The PDK used here is ASAP7 with modified .lib files: the timing, capacitance and power values were changed, while the .lef, .gds and wire RC files are unchanged. All results below are for the modified .lib, and differ from what the original PDK gives.

===== config.mk =====
export PLATFORM = asap7
export DESIGN_NAME = bcd_updown_counter
export DESIGN_NICKNAME = d
export VERILOG_FILES = /design/src/rtl/bcd_pkg.sv /design/src/rtl/bcd_digit.sv /design/src/rtl/bcd_updown_counter.sv
export SDC_FILE = /design/constraint.sdc
export NUM_CORES = 1
export LEC_CHECK = 0
export ABC_AREA = 1
export BUFFER_PORTS_ARGS = -buffer_cell BUFx4_ASAP7_75t_R
export CELL_PAD_IN_SITES_DETAIL_PLACEMENT = 1
export CELL_PAD_IN_SITES_GLOBAL_PLACEMENT = 1
export CORE_ASPECT_RATIO = 1.25
export CORE_MARGIN = 1.5
export CORE_UTILIZATION = 38
export CORNER = TC
export DETAILED_ROUTE_END_ITERATION = 8
export PLACE_DENSITY = 0.83
export RECOVER_POWER = 25
export SLEW_MARGIN = 20
export SYNTH_ARGS = -nofsm -noshare
export SYNTH_HDL_FRONTEND = slang
export SYNTH_SLANG_ARGS = --single-unit
export TC_NLDM_LIB_FILES = /design/modified/asap7sc7p5t_AO_RVT_TT_nldm_211120.lib /design/modified/asap7sc7p5t_INVBUF_RVT_TT_nldm_220122.lib /design/modified/asap7sc7p5t_OA_RVT_TT_nldm_211120.lib /design/modified/asap7sc7p5t_SIMPLE_RVT_TT_nldm_211120.lib /design/modified/asap7sc7p5t_SEQ_RVT_TT_nldm_220123.lib

===== constraint.sdc =====
# times in ps, capacitances in fF
create_clock -name CLK_in -period 310 [get_ports CLK_in]
set_input_delay 15.5 -clock CLK_in [delete_from_list [all_inputs] [get_ports CLK_in]]
set_output_delay 15.5 -clock CLK_in [all_outputs]
set_load 5 [all_outputs]

===== src/rtl/bcd_pkg.sv =====
// Shared BCD definitions: digit type, digit limits and a validity helper
// used by the counter and its per-digit slice.
package bcd_pkg;

  typedef logic [3:0] bcd_digit_t;

  localparam bcd_digit_t BCD_MAX = 4'd9;
  localparam bcd_digit_t BCD_MIN = 4'd0;

  function automatic logic bcd_valid(input bcd_digit_t d);
    return (d <= BCD_MAX);
  endfunction

endpackage


===== src/rtl/bcd_digit.sv =====
// One decimal digit of the cascaded counter: load, increment or decrement,
// with carry/borrow outputs that ripple into the next more significant digit.
module bcd_digit
  import bcd_pkg::*;
(
  input  logic       clk,
  input  logic       rst,
  input  logic       inc,
  input  logic       dec,
  input  logic       load,
  input  bcd_digit_t load_digit,
  output bcd_digit_t digit,
  output logic       carry_out,
  output logic       borrow_out
);

  always_ff @(posedge clk or posedge rst) begin
    if (rst) begin
      digit <= BCD_MIN;
    end else if (load) begin
      digit <= load_digit;
    end else if (inc) begin
      digit <= (digit == BCD_MAX) ? BCD_MIN : digit + 4'd1;
    end else if (dec) begin
      digit <= (digit == BCD_MIN) ? BCD_MAX : digit - 4'd1;
    end
  end

  assign carry_out  = inc & (digit == BCD_MAX);
  assign borrow_out = dec & (digit == BCD_MIN);

endmodule


===== src/rtl/bcd_updown_counter.sv =====
// Cascaded BCD up/down counter with wrap or saturate ends and terminal count.
// Define BCD_LOAD_EN to enable the checked parallel load and the ERR pulse.
module bcd_updown_counter
  import bcd_pkg::*;
#(
  parameter int DIGITS = 4,
  parameter int WRAP   = 1
) (
  input  logic                  CLK_in,
  input  logic                  RESET,
  input  logic                  EN,
  input  logic                  UP,
  input  logic                  LOAD,
  input  logic [4*DIGITS-1:0]   LOAD_VAL,
  output logic [4*DIGITS-1:0]   BCD_out,
  output logic                  TC,
  output logic                  ERR
);

  localparam bit SATURATE = (WRAP == 0);

  logic [DIGITS:0]     inc_c;
  logic [DIGITS:0]     dec_c;
  logic [4*DIGITS-1:0] load_word;
  logic                load_ok;
  logic                count_en;
  logic                all_nine;
  logic                all_zero;
  logic                unused_chain;

  always_comb begin
    all_nine = 1'b1;
    all_zero = 1'b1;
    for (int i = 0; i < DIGITS; i++) begin
      if (BCD_out[4*i +: 4] != BCD_MAX) all_nine = 1'b0;
      if (BCD_out[4*i +: 4] != BCD_MIN) all_zero = 1'b0;
    end
  end

  // In saturate mode the least significant digit is simply never stepped past an end.
  assign inc_c[0] = count_en &  UP & ~(SATURATE & all_nine);
  assign dec_c[0] = count_en & ~UP & ~(SATURATE & all_zero);

  assign TC = EN & ((UP & all_nine) | (~UP & all_zero));

`ifdef BCD_LOAD_EN
  logic load_valid;

  always_comb begin
    load_valid = 1'b1;
    for (int i = 0; i < DIGITS; i++) begin
      if (!bcd_valid(LOAD_VAL[4*i +: 4])) load_valid = 1'b0;
    end
  end

  // Any load strobe, accepted or rejected, blocks counting on that edge.
  assign load_ok   = LOAD & load_valid;
  assign count_en  = EN & ~LOAD;
  assign load_word = LOAD_VAL;

  always_ff @(posedge CLK_in or posedge RESET) begin
    if (RESET) begin
      ERR <= 1'b0;
    end else begin
      ERR <= LOAD & ~load_valid;
    end
  end

  assign unused_chain = ^{inc_c[DIGITS], dec_c[DIGITS]};
`else
  assign load_ok   = 1'b0;
  assign count_en  = EN;
  assign load_word = '0;
  assign ERR       = 1'b0;

  assign unused_chain = ^{inc_c[DIGITS], dec_c[DIGITS], LOAD, LOAD_VAL};
`endif

  for (genvar i = 0; i < DIGITS; i++) begin : g_digit
    bcd_digit u_digit (
      .clk        (CLK_in),
      .rst        (RESET),
      .inc        (inc_c[i]),
      .dec        (dec_c[i]),
      .load       (load_ok),
      .load_digit (load_word[4*i +: 4]),
      .digit      (BCD_out[4*i +: 4]),
      .carry_out  (inc_c[i+1]),
      .borrow_out (dec_c[i+1])
    );
  end

endmodule


===== asap7_excerpts/config.mk =====
# From asap7/config.mk (excerpt)
# A value set with ?= is a default, which the design's own settings replace.
export DONT_USE_CELLS          = *x1p*_ASAP7* *xp*_ASAP7*
export DONT_USE_CELLS          += SDF* ICG*
export IO_PLACER_H             ?= M4
export IO_PLACER_V             ?= M5
export PLACE_DENSITY ?= 0.60
export MIN_ROUTING_LAYER       ?= M2
export MIN_CLK_ROUTING_LAYER   ?= M4
export MAX_ROUTING_LAYER       ?= M7

===== asap7_excerpts/tech.lef =====
# From asap7/lef/asap7_tech_1x_201209.lef (excerpt)
LAYER M1
  TYPE ROUTING ;
  DIRECTION VERTICAL ;
  PITCH 0.036 ;
  WIDTH 0.018 ;
END M1
LAYER M2
  TYPE ROUTING ;
  DIRECTION HORIZONTAL ;
  WIDTH 0.018 ;
  PITCH 0.045 0.036 ;
END M2
LAYER M3
  TYPE ROUTING ;
  DIRECTION VERTICAL ;
  PITCH 0.036 ;
  WIDTH 0.018 ;
END M3
LAYER M4
  TYPE ROUTING ;
  DIRECTION HORIZONTAL ;
  PITCH 0.048 ;
  WIDTH 0.024 ;
END M4
LAYER M5
  TYPE ROUTING ;
  DIRECTION VERTICAL ;
  PITCH 0.048 ;
  WIDTH 0.024 ;
END M5
LAYER M6
  TYPE ROUTING ;
  DIRECTION HORIZONTAL ;
  PITCH 0.064 ;
  WIDTH 0.032 ;
END M6
LAYER M7
  TYPE ROUTING ;
  DIRECTION VERTICAL ;
  PITCH 0.064 ;
  WIDTH 0.032 ;
  TYPE ROUTING ;
  DIRECTION VERTICAL ;
END M7
# From asap7/lef/asap7sc7p5t_28_R_1x_220121a.lef (excerpt)
SITE asap7sc7p5t
  CLASS CORE ;
  SIZE 0.054 BY 0.270 ;
END asap7sc7p5t

===== asap7_excerpts/setRC.tcl =====
# From asap7/setRC.tcl (excerpt)
# kohm/um and fF/um, for estimates until the routed wires are extracted.
set_layer_rc -layer M2 -resistance 4.62311E-02 -capacitance 1.84542E-01
set_layer_rc -layer M3 -resistance 3.63251E-02 -capacitance 1.53955E-01
set_layer_rc -layer M4 -resistance 2.03083E-02 -capacitance 1.89434E-01
set_layer_rc -layer M5 -resistance 1.93005E-02 -capacitance 1.71593E-01
set_layer_rc -layer M6 -resistance 1.18619E-02 -capacitance 1.76146E-01
set_layer_rc -layer M7 -resistance 1.25311E-02 -capacitance 1.47030E-01
set_wire_rc -signal -resistance 3.23151E-02 -capacitance 1.73323E-01
set_wire_rc -clock -resistance 5.13971E-02 -capacitance 1.44549E-01

===== asap7_excerpts/modified/cells.lib =====
/* modified .lib (not the original values) */
/* Excerpt of the modified library that the flow read. Cells: for some kinds of gate, the type with
   the most total area after synthesis of the first run. It also covers part of the worst setup path
   after layout of the first run. Some of that path's arcs have their delay table, with only the
   index points near the path's slews and loads. Of an arc's conditions, only those that set its
   delay on the path are kept. The other tables are samples, cut to their first index points. All
   files have the units and conditions of the first. Everything else is left out. */
/* /design/modified/asap7sc7p5t_AO_RVT_TT_nldm_211120.lib (modified) */
library (asap7sc7p5t_AO_RVT_TT_nldm_211120) {
  delay_model : table_lookup;
  capacitive_load_unit (1,ff);
  leakage_power_unit : "1pW";
  time_unit : "1ps";
  voltage_unit : "1V";
  input_threshold_pct_fall : 50;
  input_threshold_pct_rise : 50;
  nom_voltage : 0.7;
  output_threshold_pct_fall : 50;
  output_threshold_pct_rise : 50;
  slew_lower_threshold_pct_fall : 10;
  slew_lower_threshold_pct_rise : 10;
  slew_upper_threshold_pct_fall : 90;
  slew_upper_threshold_pct_rise : 90;
  lu_table_template (delay_template_7x7_x1) {
    variable_1 : input_net_transition;
    variable_2 : total_output_net_capacitance;
  }
  power_lut_template (power_template_7x7_x1) {
    variable_1 : input_transition_time;
    variable_2 : total_output_net_capacitance;
  }
  cell (AO32x2_ASAP7_75t_R) {
    area : 0.13122;
    pin (Y) {
      direction : output;
      function : "(A1 * A2 * A3) + (B1 * B2)";
      max_capacitance : 92.16;
      timing () {
        related_pin : "B2";
        timing_sense : positive_unate;
        timing_type : combinational;
        when : "(A1 * A2 * !A3 * B1)";
        cell_rise (delay_template_7x7_x1) {
          index_1 ("10, 20, 40");
          index_2 ("1.44, 2.88, 5.76");
          values ( \
            "27.1296, 31.2608, 38.0204", \
            "29.2281, 33.3541, 40.1109", \
            "33.4248, 37.5734, 44.3217" \
          );
        }
      }
    }
    pin (A1) {
      direction : input;
      capacitance : 0.564323;
    }
    pin (A2) {
      direction : input;
      capacitance : 0.462488;
    }
    pin (A3) {
      direction : input;
      capacitance : 0.515034;
    }
    pin (B1) {
      direction : input;
      capacitance : 0.493355;
    }
    pin (B2) {
      direction : input;
      capacitance : 0.445492;
    }
  }
  cell (AOI21x1_ASAP7_75t_R) {
    area : 0.11664;
    leakage_power () {
      value : 238.683;
    }
    pin (Y) {
      direction : output;
      function : "(!A1 * !B) + (!A2 * !B)";
      max_capacitance : 23.04;
      internal_power () {
        related_pin : "B";
        when : "(!A1 * !A2)";
        rise_power (power_template_7x7_x1) {
          index_1 ("5, 10, 20");
          index_2 ("0.36, 0.72");
          values ( \
            "0.223218, 0.226692", \
            "0.218163, 0.222482", \
            "0.217932, 0.217878" \
          );
        }
      }
    }
    pin (A1) {
      direction : input;
      capacitance : 1.2349;
    }
    pin (A2) {
      direction : input;
      capacitance : 1.06925;
    }
    pin (B) {
      direction : input;
      capacitance : 1.25915;
    }
  }
}
/* /design/modified/asap7sc7p5t_INVBUF_RVT_TT_nldm_220122.lib (modified) */
library (asap7sc7p5t_INVBUF_RVT_TT_nldm_211120) {
  lu_table_template (delay_template_7x7_x1) {
    variable_1 : input_net_transition;
    variable_2 : total_output_net_capacitance;
  }
  cell (BUFx12f_ASAP7_75t_R) {
    area : 0.26244;
    leakage_power () {
      value : 1121.41;
    }
    pin (Y) {
      direction : output;
      function : "A";
      max_capacitance : 368.64;
    }
    pin (A) {
      direction : input;
      capacitance : 3.35032;
    }
  }
  cell (BUFx6f_ASAP7_75t_R) {
    area : 0.1458;
    pin (Y) {
      direction : output;
      function : "A";
      max_capacitance : 184.32;
      timing () {
        related_pin : "A";
        timing_sense : positive_unate;
        timing_type : combinational;
        cell_rise (delay_template_7x7_x1) {
          index_1 ("10, 20");
          index_2 ("2.88, 5.76");
          values ( \
            "27.7496, 31.8335", \
            "33.3361, 37.4034" \
          );
        }
      }
    }
    pin (A) {
      direction : input;
      capacitance : 1.7201;
    }
  }
  cell (INVx1_ASAP7_75t_R) {
    area : 0.04374;
    leakage_power () {
      value : 60.879;
    }
    pin (Y) {
      direction : output;
      function : "!A";
      max_capacitance : 46.08;
    }
    pin (A) {
      direction : input;
      capacitance : 0.60133;
    }
  }
  cell (INVx4_ASAP7_75t_R) {
    area : 0.08748;
    pin (Y) {
      direction : output;
      function : "!A";
      max_capacitance : 184.32;
      timing () {
        related_pin : "A";
        timing_sense : negative_unate;
        timing_type : combinational;
        cell_rise (delay_template_7x7_x1) {
          index_1 ("20, 40, 80, 160");
          index_2 ("2.88, 5.76");
          values ( \
            "9.69319, 13.0062", \
            "13.0188, 17.5797", \
            "17.5156, 23.7665", \
            "23.6174, 32.3595" \
          );
        }
      }
    }
    pin (A) {
      direction : input;
      capacitance : 2.26636;
    }
  }
}
/* /design/modified/asap7sc7p5t_OA_RVT_TT_nldm_211120.lib (modified) */
library (asap7sc7p5t_OA_RVT_TT_nldm_211120) {
  lu_table_template (delay_template_7x7_x1) {
    variable_1 : input_net_transition;
    variable_2 : total_output_net_capacitance;
  }
  cell (OAI21x1_ASAP7_75t_R) {
    area : 0.11664;
    leakage_power () {
      value : 211.528;
    }
    pin (Y) {
      direction : output;
      function : "(!A1 * !A2) + (!B)";
      max_capacitance : 46.08;
      timing () {
        related_pin : "A1";
        timing_sense : negative_unate;
        timing_type : combinational;
        cell_rise (delay_template_7x7_x1) {
          index_1 ("5, 10");
          index_2 ("0.72, 1.44, 2.88");
          values ( \
            "11.3648, 14.4995, 20.7209", \
            "13.0335, 16.1997, 22.4604" \
          );
        }
      }
    }
    pin (A1) {
      direction : input;
      capacitance : 1.13465;
    }
    pin (A2) {
      direction : input;
      capacitance : 0.971547;
    }
    pin (B) {
      direction : input;
      capacitance : 1.2757;
    }
  }
}
/* /design/modified/asap7sc7p5t_SIMPLE_RVT_TT_nldm_211120.lib (modified) */
library (asap7sc7p5t_SIMPLE_RVT_TT_nldm_211120) {
  lu_table_template (delay_template_7x7_x1) {
    variable_1 : input_net_transition;
    variable_2 : total_output_net_capacitance;
  }
  power_lut_template (power_template_7x7_x1) {
    variable_1 : input_transition_time;
    variable_2 : total_output_net_capacitance;
  }
  cell (AND2x2_ASAP7_75t_R) {
    area : 0.08748;
    leakage_power () {
      value : 203.709;
    }
    pin (Y) {
      direction : output;
      function : "(A * B)";
      max_capacitance : 92.16;
    }
    pin (A) {
      direction : input;
      capacitance : 0.555825;
    }
    pin (B) {
      direction : input;
      capacitance : 0.60527;
    }
  }
  cell (AND2x4_ASAP7_75t_R) {
    area : 0.1458;
    pin (Y) {
      direction : output;
      function : "(A * B)";
      max_capacitance : 184.32;
      timing () {
        related_pin : "B";
        timing_sense : positive_unate;
        timing_type : combinational;
        cell_rise (delay_template_7x7_x1) {
          index_1 ("5, 10, 20, 40");
          index_2 ("2.88, 5.76, 11.52");
          values ( \
            "19.6094, 23.3816, 29.9721", \
            "21.1878, 24.9471, 31.5425", \
            "24.546, 28.2956, 34.89", \
            "29.6862, 33.5298, 40.2299" \
          );
        }
      }
    }
    pin (A) {
      direction : input;
      capacitance : 1.17624;
    }
    pin (B) {
      direction : input;
      capacitance : 1.13438;
    }
  }
  cell (AND3x4_ASAP7_75t_R) {
    area : 0.20412;
    pin (Y) {
      direction : output;
      function : "(A * B * C)";
      max_capacitance : 184.32;
      timing () {
        related_pin : "A";
        timing_sense : positive_unate;
        timing_type : combinational;
        cell_rise (delay_template_7x7_x1) {
          index_1 ("10, 20");
          index_2 ("2.88, 5.76");
          values ( \
            "28.1358, 32.4069", \
            "31.1725, 35.5869" \
          );
        }
      }
    }
    pin (A) {
      direction : input;
      capacitance : 1.14415;
    }
    pin (B) {
      direction : input;
      capacitance : 1.09577;
    }
    pin (C) {
      direction : input;
      capacitance : 1.13251;
    }
  }
  cell (NAND2x1_ASAP7_75t_R) {
    area : 0.08748;
    leakage_power () {
      value : 97.622;
    }
    pin (Y) {
      direction : output;
      function : "(!A) + (!B)";
      max_capacitance : 46.08;
      timing () {
        related_pin : "A";
        timing_sense : negative_unate;
        timing_type : combinational;
        cell_rise (delay_template_7x7_x1) {
          index_1 ("5, 10");
          index_2 ("0.72, 1.44, 2.88");
          values ( \
            "11.7261, 15.0757, 21.6088", \
            "13.6645, 17.124, 23.6353" \
          );
        }
      }
    }
    pin (A) {
      direction : input;
      capacitance : 1.28724;
    }
    pin (B) {
      direction : input;
      capacitance : 1.28743;
    }
  }
  cell (NOR2x1_ASAP7_75t_R) {
    area : 0.08748;
    leakage_power () {
      value : 102.578;
    }
    pin (Y) {
      direction : output;
      function : "(!A * !B)";
      max_capacitance : 46.08;
      timing () {
        related_pin : "A";
        timing_sense : negative_unate;
        timing_type : combinational;
        cell_rise (delay_template_7x7_x1) {
          index_1 ("5, 10");
          index_2 ("0.72, 1.44");
          values ( \
            "15.0987, 19.6631", \
            "17.5449, 22.1452" \
          );
        }
      }
    }
    pin (A) {
      direction : input;
      capacitance : 1.12152;
    }
    pin (B) {
      direction : input;
      capacitance : 1.13924;
    }
  }
  cell (OR3x1_ASAP7_75t_R) {
    area : 0.08748;
    leakage_power () {
      value : 197.573;
    }
    pin (Y) {
      direction : output;
      function : "(A) + (B) + (C)";
      max_capacitance : 46.08;
      timing () {
        related_pin : "A";
        timing_sense : positive_unate;
        timing_type : combinational;
        cell_rise (delay_template_7x7_x1) {
          index_1 ("5, 10, 20");
          index_2 ("0.72, 1.44, 2.88");
          values ( \
            "13.3047, 16.365, 22.1807", \
            "14.9804, 18.0349, 23.8598", \
            "17.8554, 20.9173, 26.7486" \
          );
        }
      }
    }
    pin (A) {
      direction : input;
      capacitance : 0.632915;
    }
    pin (B) {
      direction : input;
      capacitance : 0.591776;
    }
    pin (C) {
      direction : input;
      capacitance : 0.592082;
    }
  }
  cell (TIEHIx1_ASAP7_75t_R) {
    area : 0.04374;
    leakage_power () {
      value : 0.99959;
    }
    pin (H) {
      direction : output;
      function : "1";
    }
  }
  cell (XOR2x2_ASAP7_75t_R) {
    area : 0.16038;
    leakage_power () {
      value : 299.119;
    }
    pin (Y) {
      direction : output;
      function : "(A * !B) + (!A * B)";
      max_capacitance : 92.16;
      timing () {
        related_pin : "A";
        timing_sense : positive_unate;
        timing_type : combinational;
        when : "!B";
        cell_rise (delay_template_7x7_x1) {
          index_1 ("5, 10, 20");
          index_2 ("1.44, 2.88, 5.76");
          values ( \
            "20.3816, 23.8383, 29.7624", \
            "21.449, 24.9032, 30.8273", \
            "23.428, 26.8662, 32.7696" \
          );
        }
      }
      internal_power () {
        related_pin : "B";
        when : "!A";
        rise_power (power_template_7x7_x1) {
          index_1 ("5, 10, 20");
          index_2 ("1.44, 2.88, 5.76");
          values ( \
            "0.142602, 0.147062, 0.152763", \
            "0.140584, 0.14529, 0.15107", \
            "0.138577, 0.142767, 0.146124" \
          );
        }
      }
    }
    pin (A) {
      direction : input;
      capacitance : 1.3168;
    }
    pin (B) {
      direction : input;
      capacitance : 1.39;
    }
  }
}
/* /design/modified/asap7sc7p5t_SEQ_RVT_TT_nldm_220123.lib (modified) */
library (asap7sc7p5t_SEQ_RVT_TT_nldm_220123) {
  lu_table_template (delay_template_7x7) {
    variable_1 : input_net_transition;
    variable_2 : total_output_net_capacitance;
  }
  power_lut_template (passive_power_template_7x1) {
    variable_1 : input_transition_time;
  }
  cell (DFFASRHQNx1_ASAP7_75t_R) {
    area : 0.37908;
    leakage_power () {
      value : 519.399;
    }
    pin (QN) {
      direction : output;
      function : "IQN";
      max_capacitance : 46.08;
      timing () {
        related_pin : "CLK";
        timing_sense : non_unate;
        timing_type : rising_edge;
        cell_fall (delay_template_7x7) {
          index_1 ("40, 80");
          index_2 ("2.88, 5.76");
          values ( \
            "99.0269, 116.09", \
            "109.467, 126.535" \
          );
        }
      }
    }
    pin (CLK) {
      direction : input;
      capacitance : 0.675833;
      internal_power () {
        when : "(!D * !RESETN * !SETN * !QN)";
        rise_power (passive_power_template_7x1) {
          index_1 ("5, 10, 20");
          values ( \
            "0.320417, 0.31693, 0.311074" \
          );
        }
      }
    }
    pin (D) {
      direction : input;
      capacitance : 0.820051;
    }
    pin (RESETN) {
      direction : input;
      capacitance : 1.08009;
    }
    pin (SETN) {
      direction : input;
      capacitance : 1.576;
    }
    ff (IQN,IQNN) {
      clear : "!SETN";
      clocked_on : "CLK";
      next_state : "!D";
      preset : "!RESETN";
    }
  }
}

# results with the modified .lib
# Use of the excerpt's cells after synthesis of the first run
synth_cell_usage:
  columns: ["cell", "count", "area_um2"]
  rows:
  - ["DFFASRHQNx1", 16, 6.065]
  - ["XOR2x2", 9, 1.443]
  - ["AOI21x1", 12, 1.400]
  - ["INVx1", 29, 1.268]
  - ["AND2x2", 13, 1.137]
  - ["OAI21x1", 8, 0.933]
  - ["OR3x1", 8, 0.700]
  - ["NAND2x1", 6, 0.525]
  - ["NOR2x1", 5, 0.437]
  - ["AND3x4", 2, 0.408]
  - ["AND2x4", 2, 0.292]
  - ["BUFx12f", 1, 0.262]
  - ["BUFx6f", 1, 0.146]
  - ["INVx4", 1, 0.087]
  - ["TIEHIx1", 1, 0.044]
  - ["other types (18)", 51, 5.453]
  - ["all cells", 165, 20.602]

# Cell delays on the worst setup path of the routed design of the first run
# Loads are pin plus wire capacitance. Wire resistance can move a delay away from a plain table lookup.
layout_launch:
  kind: "register -> output"
  launch_clock_arrival_ps: 89.4
layout_arcs:
  columns: ["cell", "pins", "edges", "wire_delay_in_ps", "input_slew_ps", "fanout", "output_load_fF", "cell_delay_ps", "t_out_ps"]
  rows:
  - ["DFFASRHQNx1", "CLK->QN", "rise->fall", 0.0, 64.9, 4, 5.74, 122.0, 211.5]
  - ["INVx4", "A->Y", "fall->rise", 0.8, 73.5, 2, 2.20, 15.3, 227.6]
  - ["AND2x4", "B->Y", "rise->rise", 0.1, 17.6, 2, 2.47, 23.1, 250.9]
  - ["AND3x4", "A->Y", "rise->rise", 0.1, 11.3, 2, 3.53, 29.2, 280.2]
  - ["AND3x4", "A->Y", "rise->rise", 1.1, 17.4, 2, 2.41, 29.6, 310.9]
  - ["AO32x2", "B2->Y", "rise->rise", 0.4, 14.5, 1, 1.94, 29.4, 340.7]
  - ["BUFx6f", "A->Y", "rise->rise", 0.2, 16.6, 1, 5.20, 34.5, 375.5]
layout_path_end:
  t_arrival_ps: 376.0
  t_required_ps: 294.5
  setup_slack_ps: -81.5

# results with the modified .lib
==> run summary, run 1 <==
status: finished with violations
failing checks: negative setup slack
CTS tree: built
clock buffer depth: 2
Area Overhead vs Synth: 48.69%
die footprint: 107.6 sq um
Placeable Area: 52.93 sq um
die width: 9.585 um
pwr dens: 18880 mW/mm^2
via count: 1840
Hold/Removal Path Class: input pin to register
max FFs per register: 16
final period utilization: 1.263
Rows: 30
dpl ws: -9.452 ps
CTS sink cnt: 16
DP Area: 26.74 sq um
Slew Limit Fails: 0
vias in the first global route: 1772
Crit Path Max Fanout: 4
GR Overflow Total: 0
Max VDD drop: 3.808 mV
Clock Latency Late Sink: 92 ps
first-pass GRT wire length: 853 um
Final Worst Setup Slack: -81.52 ps
# port buffers: 20
fmax: 2554 MHz
RSZ-0062 raised after global routing: true
vias per cell: 5.935
Biggest register: g_digit.u_digit.digit
footprint of the multi-input gates: 12.64 sq um
max_cap viols: 0
crit path capture type: output pin
final hold vios: 0
DRT iter0 DRCs: 41
Worst slew margin: 0.4761
share of layout cells above drive strength 1: 0.5240
WS Path Type: register to output pin
Post-route DRC: 0
average size of a mapped cell: 0.1249 sq um
overall routing resource usage: 0.06138
largest registers: g_digit.u_digit.digit: 16 flops
Pre-antenna DRT Iters: 2
fin area: 30.63 sq um
CP required: 295 ps
Clock Skews: 9.863 ps
slew at the pin with the worst max-slew slack: 167.6 ps
Antenna Cells: 0
Pleak: 0.04680 uW
Seq. cell area: 6.065 sq um
Final HPWL DP: 351.8 um
Setup crit start kind: register
Die Y: 11.23 um
Root Buffer Master: BUFx2
CTS clk-pin slew, worst paths: 70 ps
Starting Density: 0.3893
Layout Nets: 272
Synth Cell Area: 20.60 sq um
Num CTS Buffers: 3
post-synthesis sequential area ratio: 0.2944
Synthesis Warnings: 1
DRT antenna net count: 0
final WL: 592 um
H-tree Lvls: 1
Critical Path AT: 376 ps
Mapped Cells: 165
Placer Congestion: 0.5080
io pins: 39
Setup-failing EPs final: 22
Final min period: 391.5 ps
WL per Instance: 1.910 um
fill count: 407
maximum number of pins on one net before global-route repair: 17
Distinct cells, synth: 33
flops & latches, synth: 16
## cell usage in the layout, fill, tap and decap left out, types with 2 or more instances in the layout
| cell | Yosys | layout |
|---|---|---|
| INVx2 | 3 | 6 |
| AND4x2 | 4 | 4 |
| XNOR2x2 | 2 | 2 |
| INVx3 | 2 | 8 |
| OAI21x1 | 8 | 8 |
| BUFx6f | 1 | 17 |
| NAND2x1 | 6 | 6 |
| TIEHIx1 | 1 | 16 |
| AOI21x1 | 12 | 12 |
| NOR2x2 | 2 | 3 |
| AND2x2 | 13 | 13 |
| BUFx4 | 0 | 8 |
| NOR2x1 | 5 | 4 |
| AND3x4 | 2 | 3 |
| AO21x1 | 8 | 7 |
| AOI211x1 | 3 | 3 |
| OR3x1 | 8 | 8 |
| BUFx3 | 0 | 34 |
| OA21x2 | 5 | 5 |
| AND3x1 | 10 | 9 |
| AND2x4 | 2 | 3 |
| DFFASRHQNx1 | 16 | 16 |
| INVx1 | 29 | 20 |
| BUFx4f | 0 | 3 |
| AO221x1 | 2 | 2 |
| AND4x1 | 2 | 2 |
| XOR2x2 | 9 | 9 |
| BUFx2 | 1 | 9 |
## final cells by class
type                       count  share of cell area
tap                           60             0.05712
inverter                      35             0.06188
clock buffer                   4             0.01095
sequential                    16              0.1980
multi-input combinational    110              0.4127
timing repair buffer          68              0.2351
tie                           17             0.02427
## timing repair
action / in CTS / in global routing
cloned: 1 / 0
setup buffers: 12 / 8
setup endpoints to repair: 19 / 26
hold buffers: 5 / 1
endpoints found under the hold margin: 20 / 1
pin swaps: 5 / 8
resized for setup: 33 / 23
## Yosys cell counts
cell / instances / share of area
OAI22x1: 1 / 0.0071
AND4x1: 2 / 0.0099
AND3x1: 10 / 0.042
OR3x1: 8 / 0.034
INVx3: 2 / 0.0071
AO221x1: 2 / 0.014
NOR2x2: 2 / 0.014
BUFx2: 1 / 0.0035
AO21x1: 8 / 0.034
BUFx12f: 1 / 0.013
TIELOx1: 1 / 0.0021
OA21x2: 5 / 0.025
INVx4: 1 / 0.0042
INVx2: 3 / 0.0085
XOR2x1: 1 / 0.0085
AOI22x1: 1 / 0.0071
AOI21x1: 12 / 0.068
AND4x2: 4 / 0.023
INVx1: 29 / 0.062
AND3x4: 2 / 0.020
AND2x2: 13 / 0.055
OAI21x1: 8 / 0.045
DFFASRHQNx1: 16 / 0.29
XNOR2x2: 2 / 0.016
AOI211x1: 3 / 0.025
NOR2x1: 5 / 0.021
XOR2x2: 9 / 0.070
NAND2x1: 6 / 0.025
AO22x1: 1 / 0.0064
BUFx6f: 1 / 0.0071
TIEHIx1: 1 / 0.0021
AND2x4: 2 / 0.014
AO32x1: 2 / 0.011
## cell families (layout without fill, tap and decap cells)
logic type | Yosys count | count (layout) | share of synthesized area
compound gates | 43 | 43 | 0.2435
xor+xnor | 12 | 12 | 0.09413
buf+inv | 38 | 107 | 0.1047
flops | 16 | 16 | 0.2944
other cells | 2 | 17 | 0.004246
simple gates | 54 | 55 | 0.2590
## power by group
part           switching [uW]  internal, uW  total, uW
sequential               28.7           102        131
combinational             206           198        404
clock                    28.2          15.3       43.5
## worst max-delay path, cell delays in order (launching register included)
cell and delay [ps]:
DFFASRHQNx1 122, INVx4 15, AND2x4 23, AND3x4 29, AND3x4 30, AO32x2 29
BUFx6f 34
## layer usage
layer	vias up	GRT usage	routed length [um]
M7	-	0	0
M6	0	0	0
M5	0	0.01297	11
M4	17	0.01236	30
M3	82	0.1466	343
M2	1046	0.1203	207
M1	695	-	-
## per-stage QoR
step	cells	TNS (ps)	total power [uW]	hold slack (ps)	util
2_1_floorplan	180	-185.0	352.0	24.80	-
3_3_place_gp	281	-16.55	451.9	70.59	0.5052
3_5_place_dp	281	-25.87	456.0	71.04	0.5052
4_1_cts	303	-546.3	548.8	2.168	0.5534
5_1_grt	310	-1062	594.0	15.83	0.5788
6_report	310	-904.6	578.3	18.15	0.5788
## worst paths after layout
kind / startpoint / to / slack, ps / cells past startpoint
max in group asynchronous: RESET / g_digit[1].u_digit.digit[0] / 237 / 4
setup / recovery: g_digit[0].u_digit.digit[0] / TC / -82 / 6
min in group asynchronous: RESET / g_digit[0].u_digit.digit[2] / 27 / 4
setup reg to reg: g_digit[0].u_digit.digit[3] / g_digit[2].u_digit.digit[0] / -76 / 8
hold reg to reg: g_digit[2].u_digit.digit[1] / g_digit[2].u_digit.digit[1] / 103 / 2
hold / removal: EN / g_digit[0].u_digit.digit[3] / 18 / 6
(Power assumes the default switching activity.)
==> inputs of run 2 (changes only) <==
CORE_UTILIZATION = 40   (was 38)
clock period = 480 ps   (was 310 ps; I/O delays follow)
# results with the modified .lib
==> run 2 against run 1 <==
Count of clock-buffer cells in the layout unchanged. Clock power down 38%. Cell area down 18%. Setup slack better by 110 ps. Critical path type unchanged. Critical path depth unchanged. The flow now finishes without violations.
==> run summary, run 2 (synthesis results as in run 1) <==
GR Overflow Total: 0 (unchanged)
P_sw: 137.5 uW (was 263.4 uW)
die footprint: 103.8 sq um (was 107.6 sq um)
Placeable Area: 49.89 sq um (was 52.93 sq um)
DRT iter0 DRCs: 27 (was 41)
Max VDD drop: 1.957 mV (was 3.808 mV)
max_cap viols: 0 (unchanged)
share of layout cells above drive strength 1: 0.3529 (was 0.5240)
CP peak stage delay: 131 ps (was 122 ps)
footprint of the multi-input gates: 12.29 sq um (was 12.64 sq um)
slew at the pin with the worst max-slew slack: 164.1 ps (was 167.6 ps)
Clock Skews: 7.844 ps (was 9.863 ps)
clock buffer depth: 2 (unchanged)
Clock Latency Late Sink: 88 ps (was 92 ps)
WL per Instance: 1.439 um (was 1.910 um)
Slew Limit Fails: 0 (unchanged)
CTS sink cnt: 16 (unchanged)
M3 Wirelength: 197 um (was 343 um)
most used cell, CP: AND3x4 (unchanged)
crit path capture type: output pin (unchanged)
DRT antenna net count: 0 (unchanged)
CP Depth: 6 (unchanged)
# port buffers: 20 (unchanged)
cts repair resizes: 0 (was 33)
CP max stage cell: DFFASRHQNx1 (unchanged)
final period utilization: 0.9387
most common cell after layout, fill and taps aside: INVx1 (was BUFx3)
CP required: 456 ps (was 295 ps)
Seq. cell area: 6.065 sq um (unchanged)
die width: 9.418 um (was 9.585 um)
Hold/Removal Path Class: input pin to register (unchanged)
Final min period: 450.6 ps
Critical Path AT: 427 ps (was 376 ps)
max FFs per register: 16 (unchanged)
Hold Crit Depth: 3 (was 6)
fill count: 377 (was 407)
Clock power frac: 0.093 (was 0.075)
Area Overhead vs Synth: 21.65% (was 48.69%)
R2R cell count: 4 (was 8)
crit path cell chain: INVx4 -> AND2x4 -> AND3x4 -> AND3x4 -> AO32x1 -> BUFx4 (was INVx4 -> AND2x4 -> AND3x4 -> AND3x4 -> AO32x2 -> BUFx6f)
M4 WL: 25 um (was 30 um)
status: finished, final reports clean (was finished with violations)
worst path buffer plus inverter count: 2 (unchanged)
Die Y: 11.02 um (was 11.23 um)
io pins: 39 (unchanged)
Switching Share: 0.4769 (was 0.4554)
Rows: 29 (was 30)
Setup crit start kind: register (unchanged)
Root Buffer Master: BUFx2 (unchanged)
Combinational Power Share: 0.580 (was 0.699)
Biggest register: g_digit.u_digit.digit (unchanged)
Antenna Cells: 0 (unchanged)
Finished Core Util: 0.5023 (was 0.5788)
Worst slew margin: 0.4870 (was 0.4761)
Post-route DRC: 0 (unchanged)
largest registers: g_digit.u_digit.digit: 16 flops (unchanged)
Layout Nets: 226 (was 272)
setup TNS: 0 ps (was -904.6 ps)
Placer Congestion: 0.5268 (was 0.5080)
WS Path Type: register to output pin (unchanged)
via count: 1490 (was 1840)
Starting Density: 0.4129 (was 0.3893)
fmax: 2219 MHz
H-tree Lvls: 1 (unchanged)
vias in the first global route: 1502 (was 1772)
internal power: 150.8 uW (was 314.9 uW)
vias per cell: 5.687 (was 5.935)
total power: 288.4 uW (was 578.3 uW)
CTS tree: built (unchanged)
Setup-failing EPs final: 0 (was 22)
cell family with most CP delay: flip-flops (unchanged)
pwr dens: 11510 mW/mm^2 (was 18880 mW/mm^2)
overall routing resource usage: 0.04592 (was 0.06138)
Final HPWL DP: 314.8 um (was 351.8 um)
commonest cells after routing, fill and taps aside: 29 x INVx1, 20 x BUFx4, 16 x DFFASRHQNx1, 16 x TIEHIx1, 13 x AND2x2 (was 34 x BUFx3, 20 x INVx1, 17 x BUFx6f)
Num CTS Buffers: 3 (unchanged)
wire length on M2: 146 um (was 207 um)
first-pass GRT wire length: 646 um (was 853 um)
maximum number of pins on one net before global-route repair: 17 (unchanged)
Crit Path Max Fanout: 9 (was 4)
CTS clk-pin slew, worst paths: 63 ps (was 70 ps)
RSZ-0062 raised after global routing: false (was true)
sequential fraction of design power: 0.327 (was 0.226)
final WL: 377 um (was 592 um)
final hold vios: 0 (unchanged)
Pre-antenna DRT Iters: 4 (was 2)
Pleak: 0.03235 uW (was 0.04680 uW)
## run 2: changes by cell type in the layout (fill, tap and decap cells not counted), sizes merged
cell	change
AND2	-1
BUF	-45
## run 2: final timing paths
path / startpoint / to / slack (ps)
setup / recovery: g_digit[0].u_digit.digit[0] / TC / 29
hold / removal: UP / g_digit[0].u_digit.digit[2] / 7
setup reg to reg: g_digit[0].u_digit.digit[0] / g_digit[2].u_digit.digit[0] / 120
hold reg to reg: g_digit[3].u_digit.digit[0] / g_digit[3].u_digit.digit[0] / 86
max in group asynchronous: RESET / g_digit[2].u_digit.digit[3] / 432
min in group asynchronous: RESET / g_digit[3].u_digit.digit[0] / 7
## run 2: final cells by class
| class | count | share of cell area |
|---|---|---|
| Inverter | 35 | 0.06690 |
| Clock buffer | 4 | 0.01338 |
| Sequential cell | 16 | 0.2420 |
| Multi-Input combinational cell | 109 | 0.4904 |
| Tap cell | 58 | 0.06748 |
| Timing Repair Buffer | 23 | 0.09017 |
| Tie cell | 17 | 0.02967 |
## run 2: per-stage QoR
stage | area (sq um) | setup slack, ps | std cells | hold slack (ps)
after floorplan | 21.26 | 138.4 | 180 | 33.30
after global placement | 24.51 | 133.6 | 255 | 78.91
final | 25.06 | 29.44 | 262 | 7.277
after global routing | 25.06 | 16.21 | 262 | 8.273
after detailed placement | 24.51 | 133.8 | 255 | 79.11
after CTS | 24.99 | 27.14 | 261 | 0.9367
## run 2: power by group through the flow
stage	clock network, uW	logic (uW)	registers (uW)
6_report	26.8	167	94.3
5_1_grt	28.2	174	95.8
2_1_floorplan	0	135	92.4
3_3_place_gp	0	166	95.8
4_1_cts	27.2	169	94.1
3_5_place_dp	0	168	95.5
## run 2: routing by layer
layer,part of all wire,global-route usage,up-vias
M6,0,0,0
M2,0.39,0.09298,813
M1,-,-,603
M4,0.066,0.01414,12
M5,0.021,0.01122,0
M7,0,0,-
M3,0.52,0.1016,62
## run 2: worst reg2reg max path, stage delays in order (launching register included)
cell	delay, ps
DFFASRHQNx1	131
AND4x2	64
AND3x1	57
NOR2x2	50
XOR2x2	40
## run 2: timing repair
| item | CTS | global route |
|---|---|---|
| hold buffers | 2 | 1 |
| hold endpoints to repair | 19 | 1 |
| setup buffers | 0 | 0 |
| setup endpoints to repair | 0 | 0 |
==> inputs of run 3 (changes only) <==
CORE_UTILIZATION = 38   (was 40)
clock period = 405 ps   (was 480 ps; I/O delays follow)
# results with the modified .lib
==> run 3 against run 2 <==
Non-clock buffer count increased by 21. Combinational power grew 44%. Critical path type unchanged. Critical endpoint unchanged. Die area rose by 3.7%. Via count rose by 7.2%. Largest cell class unchanged. Count of clock-buffer cells in the layout down 1.
==> run summary, run 3 (synthesis results as in run 1) <==
status: finished, final reports clean (unchanged)
final hold vios: 0 (unchanged)
Critical Path AT: 373 ps (was 427 ps)
Seq. cell area: 6.065 sq um (unchanged)
CTS sink cnt: 16 (unchanged)
Biggest register: g_digit.u_digit.digit (unchanged)
vias in the first global route: 1573 (was 1502)
Die Y: 11.23 um (was 11.02 um)
wire length on M2: 165 um (was 146 um)
final WL: 418 um (was 377 um)
crit path capture type: output pin (unchanged)
WL per Instance: 1.472 um (was 1.439 um)
via count: 1598 (was 1490)
Placer Congestion: 0.5271 (was 0.5268)
CP max stage cell: DFFASRHQNx1 (unchanged)
Pre-antenna DRT Iters: 2 (was 4)
Num CTS Buffers: 3 (unchanged)
crit path cell chain: AND2x2 -> AND3x4 -> AND3x4 -> AO32x1 -> BUFx6f (was INVx4 -> AND2x4 -> AND3x4 -> AND3x4 -> AO32x1 -> BUFx4)
final period utilization: 0.9697
footprint of the multi-input gates: 12.31 sq um (was 12.29 sq um)
Final min period: 392.7 ps
DRT iter0 DRCs: 25 (was 27)
H-tree Lvls: 1 (unchanged)
M3 Wirelength: 227 um (was 197 um)
Antenna Cells: 0 (unchanged)
Slew Limit Fails: 0 (unchanged)
share of layout cells above drive strength 1: 0.4152 (was 0.3529)
largest registers: g_digit.u_digit.digit: 16 flops (unchanged)
Worst slew margin: 0.4839 (was 0.4870)
Final HPWL DP: 321 um (was 314.8 um)
Clock Skews: 8.964 ps (was 7.844 ps)
Inst Count DP: 259 (was 255)
setup TNS: 0 ps (unchanged)
Finished Core Util: 0.5083 (was 0.5023)
Setup-failing EPs final: 0 (unchanged)
Crit Path Max Fanout: 6 (was 9)
first-pass GRT wire length: 674 um (was 646 um)
most common cell after layout, fill and taps aside: INVx1 (unchanged)
Setup crit end: TC (unchanged)
R2R cell count: 7 (was 4)
Rows: 30 (was 29)
die width: 9.585 um (was 9.418 um)
most used cell, CP: AND3x4 (unchanged)
overall routing resource usage: 0.04815 (was 0.04592)
# port buffers: 20 (unchanged)
Hold/Removal Path Class: input pin to async pin (was input pin to register)
Root Buffer Master: BUFx2 (unchanged)
Setup crit start kind: register (unchanged)
clock buffer depth: 2 (unchanged)
Worst R2R Setup Slack: 38 ps (was 120 ps)
Max VDD drop: 2.146 mV (was 1.957 mV)
maximum number of pins on one net before global-route repair: 17 (unchanged)
Layout Nets: 247 (was 226)
Hold WS: 6.476 ps (was 7.277 ps)
die footprint: 107.6 sq um (was 103.8 sq um)
RSZ-0062 raised after global routing: false (unchanged)
DRT antenna net count: 0 (unchanged)
CP required: 385 ps (was 456 ps)
GR Overflow Total: 0 (unchanged)
worst r2r dst: g_digit[3].u_digit.digit[3] (was g_digit[2].u_digit.digit[0])
CP peak stage delay: 108 ps (was 131 ps)
Pleak: 0.03700 uW (was 0.03235 uW)
total power: 366.4 uW (was 288.4 uW)
M4 WL: 16 um (was 25 um)
fill count: 402 (was 377)
Starting Density: 0.3893 (was 0.4129)
io pins: 39 (unchanged)
Area Overhead vs Synth: 30.57% (was 21.65%)
commonest cells after routing, fill and taps aside: 29 x INVx1, 21 x BUFx3, 19 x BUFx4 (was 29 x INVx1, 20 x BUFx4, 16 x DFFASRHQNx1, 16 x TIEHIx1, 13 x AND2x2)
max FFs per register: 16 (unchanged)
pwr dens: 13620 mW/mm^2 (was 11510 mW/mm^2)
worst r2r src: g_digit[0].u_digit.digit[3] (was g_digit[0].u_digit.digit[0])
fmax: 2546 MHz
slew at the pin with the worst max-slew slack: 165.1 ps (was 164.1 ps)
Post-route DRC: 0 (unchanged)
vias per cell: 5.627 (was 5.687)
CTS tree: built (unchanged)
max_cap viols: 0 (unchanged)
Placeable Area: 52.93 sq um (was 49.89 sq um)
non-filler cells, final: 284 (was 262)
CTS clk-pin slew, worst paths: 57 ps (was 63 ps)
Critical path origin: g_digit[0].u_digit.digit[2] (was g_digit[0].u_digit.digit[0])
WS Path Type: register to output pin (unchanged)
Clock Latency Late Sink: 87 ps (was 88 ps)
-- run 3: worst max-delay path, delay by kind of cell (launching register included) --
kind            cells  cell delay (ps)
compound gates      1               33
simple gates        3              105
buf+inv             1               38
flops               1              108
-- run 3: power by group --
group / leakage, uW / internal (uW) / switching (uW)
clock network: 0.000280 / 7.37 / 18.8
registers: 0.00522 / 78.1 / 22.4
logic: 0.0315 / 111 / 129
-- run 3: area by class of cell --
cell class	count	share of cell area
Tie cell	17	0.02764
Multi-Input combinational cell	109	0.4575
Inverter	35	0.06233
Clock buffer	3	0.008130
Sequential cell	16	0.2255
Tap cell	60	0.06504
Timing Repair Buffer	44	0.1539
-- run 3: how the worst min path moves through the flow --
| stage | startpoint | endpoint | slack [ps] |
|---|---|---|---|
| floorplan | EN | g_digit[0].u_digit.digit[0] | 30 |
| global placement | EN | g_digit[0].u_digit.digit[0] | 75 |
| detailed placement | EN | g_digit[0].u_digit.digit[0] | 75 |
| CTS | UP | g_digit[0].u_digit.digit[2] | 6 |
| global route | EN | g_digit[0].u_digit.digit[1] | 6 |
| finish | RESET | g_digit[0].u_digit.digit[2] | 6 |
-- run 3: metal layers --
metal	up-vias	track usage	share of wire
M1	643	-	-
M2	900	0.09816	0.39
M3	45	0.1074	0.54
M4	10	0.008884	0.038
M5	0	0.01690	0.022
M6	0	0	0
M7	-	0	0
-- run 3: metrics by stage --
stage	cell area, sq um	worst slack (ps)
floorplan	21.26	63.44
detailed placement	24.74	70.96
CTS	26.17	2.767
global placement	24.74	71.09
finish	26.90	12.25
global route	26.90	1.737
-- run 3: what timing repair did --
| action | CTS | global route |
|---|---|---|
| setup endpoints to repair | 1 | 1 |
| hold buffers | 3 | 0 |
| cloned | 0 | 0 |
| setup buffers | 11 | 8 |
| endpoints found under the hold margin | 19 | 0 |
| pin swaps | 4 | 5 |
| resized for setup | 2 | 1 |
